--- config.mk ---
export PLATFORM = ihp-sg13g2
export DESIGN_NAME = snake_step_controller
export DESIGN_NICKNAME = d
export VERILOG_FILES = /design/src/rtl/snake_step_controller.sv
export SDC_FILE = /design/constraint.sdc
export NUM_CORES = 1
export LEC_CHECK = 0
export ABC_AREA = 1
export BUFFER_PORTS_ARGS = -buffer_cell sg13g2_buf_2
export CORE_MARGIN = 35
export CORE_UTILIZATION = 40
export CTS_CLUSTER_SIZE = 5
export DETAILED_ROUTE_END_ITERATION = 6
export PLACE_DENSITY = 0.68
export SLEW_MARGIN = 20
export SYNTH_ARGS = -nofsm -noshare
export SYNTH_HDL_FRONTEND = slang
export SYNTH_SLANG_ARGS = --single-unit
--- constraint.sdc ---
create_clock -name clk -period 2.1 [get_ports clk]
set_clock_uncertainty 0.15 [all_clocks]
set_input_delay 0.105 -clock clk [delete_from_list [all_inputs] [get_ports clk]]
set_output_delay 0.105 -clock clk [all_outputs]
set_load 0.005 [all_outputs]
--- src/rtl/snake_step_controller.sv ---
// snake_step_controller
//
// Runs one snake game step per tick in two probe phases against an external
// combinational collision detector, then commits the move. It owns the snake
// state (body slots, length, food cell, direction), which the detector and the
// renderer read.
//
//   PROBE_WALL : detector sees the current head and the current direction
//   PROBE_BODY : detector sees the candidate head and the reverse direction
//   UPDATE     : body shift, optional growth, food-respawn request
//   WAIT_FOOD  : holds spawn_req until the spawner answers with spawn_valid
//
// Ports
//   clk, rst          clock, synchronous active-high reset
//   start             level; leaves IDLE or OVER (OVER also reloads state)
//   tick              one-cycle step strobe, honoured only in RUN
//   dir_req           requested direction: 00 up, 01 right, 10 down, 11 left
//   pause             freeze request (only with SNAKE_PAUSE_EN)
//   det_collision     detector collision result, same cycle
//   det_food_eaten    detector food result, same cycle
//   spawn_valid/pos   new food position from the spawner
//   det_head/det_dir  head and direction presented to the detector
//   snake_head        committed head (slot 0)
//   snake_body_flat   slot i at [i*POS_BITS +: POS_BITS]
//   snake_length      live slots, 1..MAX_LEN
//   food_pos          current food cell
//   spawn_req         held high until spawn_valid
//   busy              high while a step is in progress
//   game_over         high in OVER
//   score             snake_length - 1
//
// Build option
//   SNAKE_PAUSE_EN    when defined, pause blocks tick and direction latching
//                     in RUN; otherwise pause is ignored.

module snake_step_controller #(
    parameter int MAX_LEN   = 64,
    parameter int POS_BITS  = 13,
    parameter int GRID_W    = 100,
    parameter int GRID_H    = 75,
    parameter int START_POS = 3750,
    parameter int FOOD_INIT = 3760
) (
    input  logic                         clk,
    input  logic                         rst,
    input  logic                         start,
    input  logic                         tick,
    input  logic [1:0]                   dir_req,
    input  logic                         pause,
    input  logic                         det_collision,
    input  logic                         det_food_eaten,
    input  logic                         spawn_valid,
    input  logic [POS_BITS-1:0]          spawn_pos,
    output logic [POS_BITS-1:0]          det_head,
    output logic [1:0]                   det_dir,
    output logic [POS_BITS-1:0]          snake_head,
    output logic [MAX_LEN*POS_BITS-1:0]  snake_body_flat,
    output logic [6:0]                   snake_length,
    output logic [POS_BITS-1:0]          food_pos,
    output logic                         spawn_req,
    output logic                         busy,
    output logic                         game_over,
    output logic [6:0]                   score
);

    typedef enum logic [2:0] {
        S_IDLE,
        S_RUN,
        S_PROBE_WALL,
        S_PROBE_BODY,
        S_UPDATE,
        S_WAIT_FOOD,
        S_OVER
    } state_t;

    localparam logic [6:0]          MAX_LEN_L   = 7'(MAX_LEN);
    localparam logic [POS_BITS-1:0] START_L     = POS_BITS'(START_POS);
    localparam logic [POS_BITS-1:0] FOOD_L      = POS_BITS'(FOOD_INIT);
    localparam logic [POS_BITS-1:0] ROW_STEP    = POS_BITS'(GRID_W);
    localparam logic [POS_BITS-1:0] COL_STEP    = POS_BITS'(1);
    // Grid height only matters to the detector's wall test.
    localparam int                  unused_grid_cells = GRID_W * GRID_H;

    state_t                state_q;
    logic [1:0]            dir_q;
    logic [POS_BITS-1:0]   body_q [MAX_LEN];
    logic [6:0]            len_q;
    logic [POS_BITS-1:0]   food_q;
    logic [POS_BITS-1:0]   next_head_q;
    logic [POS_BITS-1:0]   next_head_d;
    logic                  grow_q;
    logic                  spawn_req_q;
    logic                  busy_q;
    logic                  over_q;
    logic                  run_hold;
    logic                  dir_reject;

`ifdef SNAKE_PAUSE_EN
    assign run_hold = pause;
`else
    logic pause_unused;
    assign pause_unused = pause;
    assign run_hold     = 1'b0;
`endif

    // Reversal onto the own neck is refused once there is a neck.
    assign dir_reject = (len_q > 7'd1) && (dir_req == (dir_q ^ 2'b10));

    // Only consumed after the wall probe has cleared, so no wrap can occur.
    always_comb begin
        next_head_d = body_q[0];
        case (dir_q)
            2'b00:   next_head_d = body_q[0] - ROW_STEP;
            2'b01:   next_head_d = body_q[0] + COL_STEP;
            2'b10:   next_head_d = body_q[0] + ROW_STEP;
            default: next_head_d = body_q[0] - COL_STEP;
        endcase
    end

    always_ff @(posedge clk) begin
        if (rst) begin
            state_q <= S_IDLE;
            for (int unsigned i = 0; i < MAX_LEN; i++) body_q[i] <= '0;
            body_q[0]   <= START_L;
            len_q       <= 7'd1;
            food_q      <= FOOD_L;
            dir_q       <= 2'b01;
            next_head_q <= '0;
            grow_q      <= 1'b0;
            spawn_req_q <= 1'b0;
            busy_q      <= 1'b0;
            over_q      <= 1'b0;
        end else begin
            case (state_q)
                S_IDLE: begin
                    if (start) state_q <= S_RUN;
                end

                S_RUN: begin
                    if (!run_hold) begin
                        if (!dir_reject) dir_q <= dir_req;
                        if (tick) begin
                            state_q <= S_PROBE_WALL;
                            busy_q  <= 1'b1;
                        end
                    end
                end

                S_PROBE_WALL: begin
                    if (det_collision) begin
                        state_q <= S_OVER;
                        busy_q  <= 1'b0;
                        over_q  <= 1'b1;
                    end else begin
                        next_head_q <= next_head_d;
                        state_q     <= S_PROBE_BODY;
                    end
                end

                S_PROBE_BODY: begin
                    if (det_collision) begin
                        state_q <= S_OVER;
                        busy_q  <= 1'b0;
                        over_q  <= 1'b1;
                    end else begin
                        grow_q  <= det_food_eaten;
                        state_q <= S_UPDATE;
                    end
                end

                S_UPDATE: begin
                    for (int unsigned i = 1; i < MAX_LEN; i++) body_q[i] <= body_q[i-1];
                    body_q[0] <= next_head_q;
                    if (grow_q) begin
                        // Food at full length is eaten without growing.
                        if (len_q < MAX_LEN_L) len_q <= len_q + 7'd1;
                        spawn_req_q <= 1'b1;
                        state_q     <= S_WAIT_FOOD;
                    end else begin
                        state_q <= S_RUN;
                        busy_q  <= 1'b0;
                    end
                end

                S_WAIT_FOOD: begin
                    if (spawn_valid && spawn_req_q) begin
                        food_q      <= spawn_pos;
                        spawn_req_q <= 1'b0;
                        state_q     <= S_RUN;
                        busy_q      <= 1'b0;
                    end
                end

                S_OVER: begin
                    if (start) begin
                        for (int unsigned i = 0; i < MAX_LEN; i++) body_q[i] <= '0;
                        body_q[0]   <= START_L;
                        len_q       <= 7'd1;
                        food_q      <= FOOD_L;
                        dir_q       <= 2'b01;
                        grow_q      <= 1'b0;
                        spawn_req_q <= 1'b0;
                        over_q      <= 1'b0;
                        state_q     <= S_RUN;
                    end
                end

                default: state_q <= S_IDLE;
            endcase
        end
    end

    // The body probe looks back along the move so the old head, which is
    // always in-grid, is what the wall test sees.
    always_comb begin
        det_head = body_q[0];
        det_dir  = dir_q;
        if (state_q == S_PROBE_BODY) begin
            det_head = next_head_q;
            det_dir  = dir_q ^ 2'b10;
        end
    end

    always_comb begin
        snake_body_flat = '0;
        for (int unsigned i = 0; i < MAX_LEN; i++)
            snake_body_flat[i*POS_BITS +: POS_BITS] = body_q[i];
    end

    assign snake_head   = body_q[0];
    assign snake_length = len_q;
    assign food_pos     = food_q;
    assign spawn_req    = spawn_req_q;
    assign busy         = busy_q;
    assign game_over    = over_q;
    assign score        = len_q - 7'd1;

endmodule

==> results_dict.tcl <==
set metrics [dict create \
    finalNonFillerCells 5856 \
    num_vias 32000 \
    tap_cells 0 \
    nNetsFinal 5865 \
    cts_tree "built" \
    cell_internal_pwr_mw 41.3 \
    r2r_slack_ns 0.11 \
    wl_metal3_um 93600 \
    grt-ovfl-total 0 \
    finalSetupViolCount 0 \
    fillCellCount 8461 \
    fin_tns_setup_ns 0 \
    clkTransAtPathRegs_ns 0.02 \
    hold_class "primary input to flop" \
    synth.top_cell.area_share_pct 65.3 \
    hold_slack_ns 0.104 \
    routed_wl_um 204000 \
    clock_latency_ns 0.42 \
    cts.htree.levels 5 \
    synth_flop_cell "dfrbpq_1" \
    synthCells 3647 \
    worst_setup_path_start_kind "flop" \
    fp-row-count 106 \
    die-area_um2 226000 \
    crit_required_ns 2.25 \
    synth.top_cells.by_area "dfrbpq_1 (65%), o21ai_1 (12%), a21oi_1 (6.2%), inv_1 (3.8%), buf_1 (3.2%)" \
    clockBufferDepth 4 \
    violations "fanout limit" \
    start_util_pct 40.4 \
    dpl.hpwl_um 167000 \
    peakVddDrop_mv 16.1 \
    outcome "complete, but fails checks" \
    finalMaxSlewViolations 0 \
    worstMarginPinSlew_ns 0.289 \
    drtPass1Iterations 5 \
    post_dp_cell_area_um2 81600 \
    utilization_pct 57.3 \
    regArea_um2 42800 \
    remaining_drc_errors 0 \
    grt_pass1_wl_um 280000 \
    clkPwrFrac_pct 45.7 \
    final_area_um2 92900 \
    place_inst 5586 \
    finalPower_mw 50.1 \
    gp_congestion 0.631 \
    holdCritStartpoint "spawn_pos[0]" \
    max_freq_mhz 504 \
    rr_startpoint "dir_q[1]$_SDFFE_PP0P_" \
    synth_cell_types 34 \
    metal4_length_um 5540 \
    drv_fanout 1 \
    hold_end "food_pos[0]$_SDFFE_PP0P_" \
    numCtsBuffers 224 \
    endpoint_kind "flop" \
    die_w_um 475 \
    wl_per_cell_um 34.8 \
    p_comb_share_pct 6.2 \
    areaGrowthSynthToFinish_pct 41.6 \
    hold_viol 0 \
    critical_path_class "flop to flop" \
    coreArea_um2 162000 \
    min_path_cells 4 \
    dpl_worst_slack_ns 0.0654 \
    cap_viol_max_count 0 \
    slew_headroom_pct 88.5 \
    synth.most_common_cell "dfrbpq_1" \
    antenna_found_initial 0 \
    critPathMaxFanout 5 \
    power_frac_seq_pct 48.1 \
    grt_usage_pct 11.2 \
    synthTopCellsByCount "dfrbpq_1 (874), o21ai_1 (839), inv_1 (453), a21oi_1 (448), buf_1 (289)" \
    swShare_pct 17.7 \
    r2r_cells 16 \
    grt_pass1_vias 32500 \
    power.density_nw_per_um2 540 \
    ys_ff_latch 874 \
    netlist_area_um2 65600 \
    pin_count 913 \
    drive_gt1_share_pct 21.6 \
    min_period_over_period_pct 94.5 \
    dieHeight_um 475 \
    grt_max_degree 17 \
    multi_input_area_um2 17800 \
    ant_nets 0 \
    drt_iter0_drc 1774 \
    cts_sinks 874 \
    ys_seq_area_share_pct 65.3 \
    leakage_nw 5020 \
    viasPerCell 5.47 \
    cp.arrival_ns 2.14 \
    cts_root_buf "buf_16" \
    period_minus_slack_ns 1.99 \
    portBuffers 911 \
    yosysWarnings 1 \
    power.net_switching_mw 8.89 \
    dr.max_layer_used "Metal5" \
    drt-metal2-wl_um 104000 \
    synth_top_cell_by_area "dfrbpq_1" \
    setup_ws_ns 0.115 \
    syn_area_per_cell_um2 18.0 \
    antenna_cells 0 \
    r2r-end "next_head_q[12]$_SDFFE_PP0P_" \
]
==> how the worst max path moves through the flow <==
stage | cells after the start | start | slack, ns | endpoint
final | 16 | dir_q[1]$_SDFFE_PP0P_ | 0.11 | next_head_q[12]$_SDFFE_PP0P_
after global routing | 16 | dir_q[1]$_SDFFE_PP0P_ | -0.02 | next_head_q[12]$_SDFFE_PP0P_
after CTS | 9 | state_q[1]$_SDFFE_PP0P_ | 0.03 | det_head[11]
after detailed placement | 17 | dir_q[0]$_SDFFE_PP1P_ | 0.07 | next_head_q[12]$_SDFFE_PP0P_
after global placement | 20 | dir_q[0]$_SDFFE_PP1P_ | 0.09 | next_head_q[12]$_SDFFE_PP0P_
after floorplan | 19 | dir_q[0]$_SDFFE_PP1P_ | 0.27 | next_head_q[12]$_SDFFE_PP0P_
==> critical path: stages (launching register included) <==
cell      delay [ns]
dfrbpq_1        0.25
nand2_2         0.12
xnor2_1         0.13
nand2_2         0.07
o21ai_1         0.18
nand3_1         0.13
nand2_2         0.06
nand2_2         0.05
o21ai_1         0.10
nand3_1         0.14
nand2_2         0.07
nand4_1         0.12
nand2b_2        0.06
nand2_1         0.07
nand2_2         0.03
nor2b_2         0.11
nor2b_2         0.03
==> what timing repair did <==
action                                  CTS  global route
resized for setup                         0             8
endpoints found under the hold margin    48             0
endpoints found under the setup margin    0            17
hold buffers                             26             0
setup buffers                             0             4
==> sequential cells by signal, summed over array words and instances (netlist names) <==
name,flops
body_q,832
food_pos,13
next_head_q,13
snake_length,7
state_q,3
dir_q,2
busy,1
game_over,1
grow_q,1
spawn_req,1
==> logic make-up after synthesis <==
kind of cell              synth area share (%)
buffers and inverters                     7.54
other                                   0.0111
xor gates and xnor gates                 0.642
AOI/OAI and AO/OA                         18.6
DFF                                       65.3
and+or+nand+nor                           7.96
==> power by group through the flow <==
stage	combinational (mW)	sequential, mW	clock [mW]
after global routing	3.44	24.2	23.6
after global placement	2.96	24.3	0
after CTS	3.08	24.1	22.9
after detailed placement	2.99	24.3	0
final	3.12	24.1	22.9
after floorplan	1.59	24.1	0
==> metal layers <==
metal   global-route usage [%]  vias to the layer above
Metal1                       -                    16500
Metal4                   0.254                       11
Metal2                    26.6                    14800
Metal5                       0                        -
Metal3                    18.6                      731
==> cell type report <==
type	instances	area share, %
repair buffers	1405	13.4
clock buffers	239	11.7
multi-input cells	2001	19.2
clock inverters	1	0.00586
tie cells	874	6.83
flip-flops and latches	874	46.1
inverters	462	2.77
==> layout by cell type (no fill, tap or decap), drive strengths merged <==
master,instances
buf,1618
tiehi,874
dfrbpq,874
o21ai,839
inv,463
a21oi,450
nand2,263
nand3,229
nor2,108
a22oi,39
dlygate4sd3,26
nor3,24
xnor2,20
xor2,9
nand2b,6
nor2b,6
a21o,3
nand4,2
and3,1
nor4,1
nand3b,1
(Power assumes the default switching activity.)
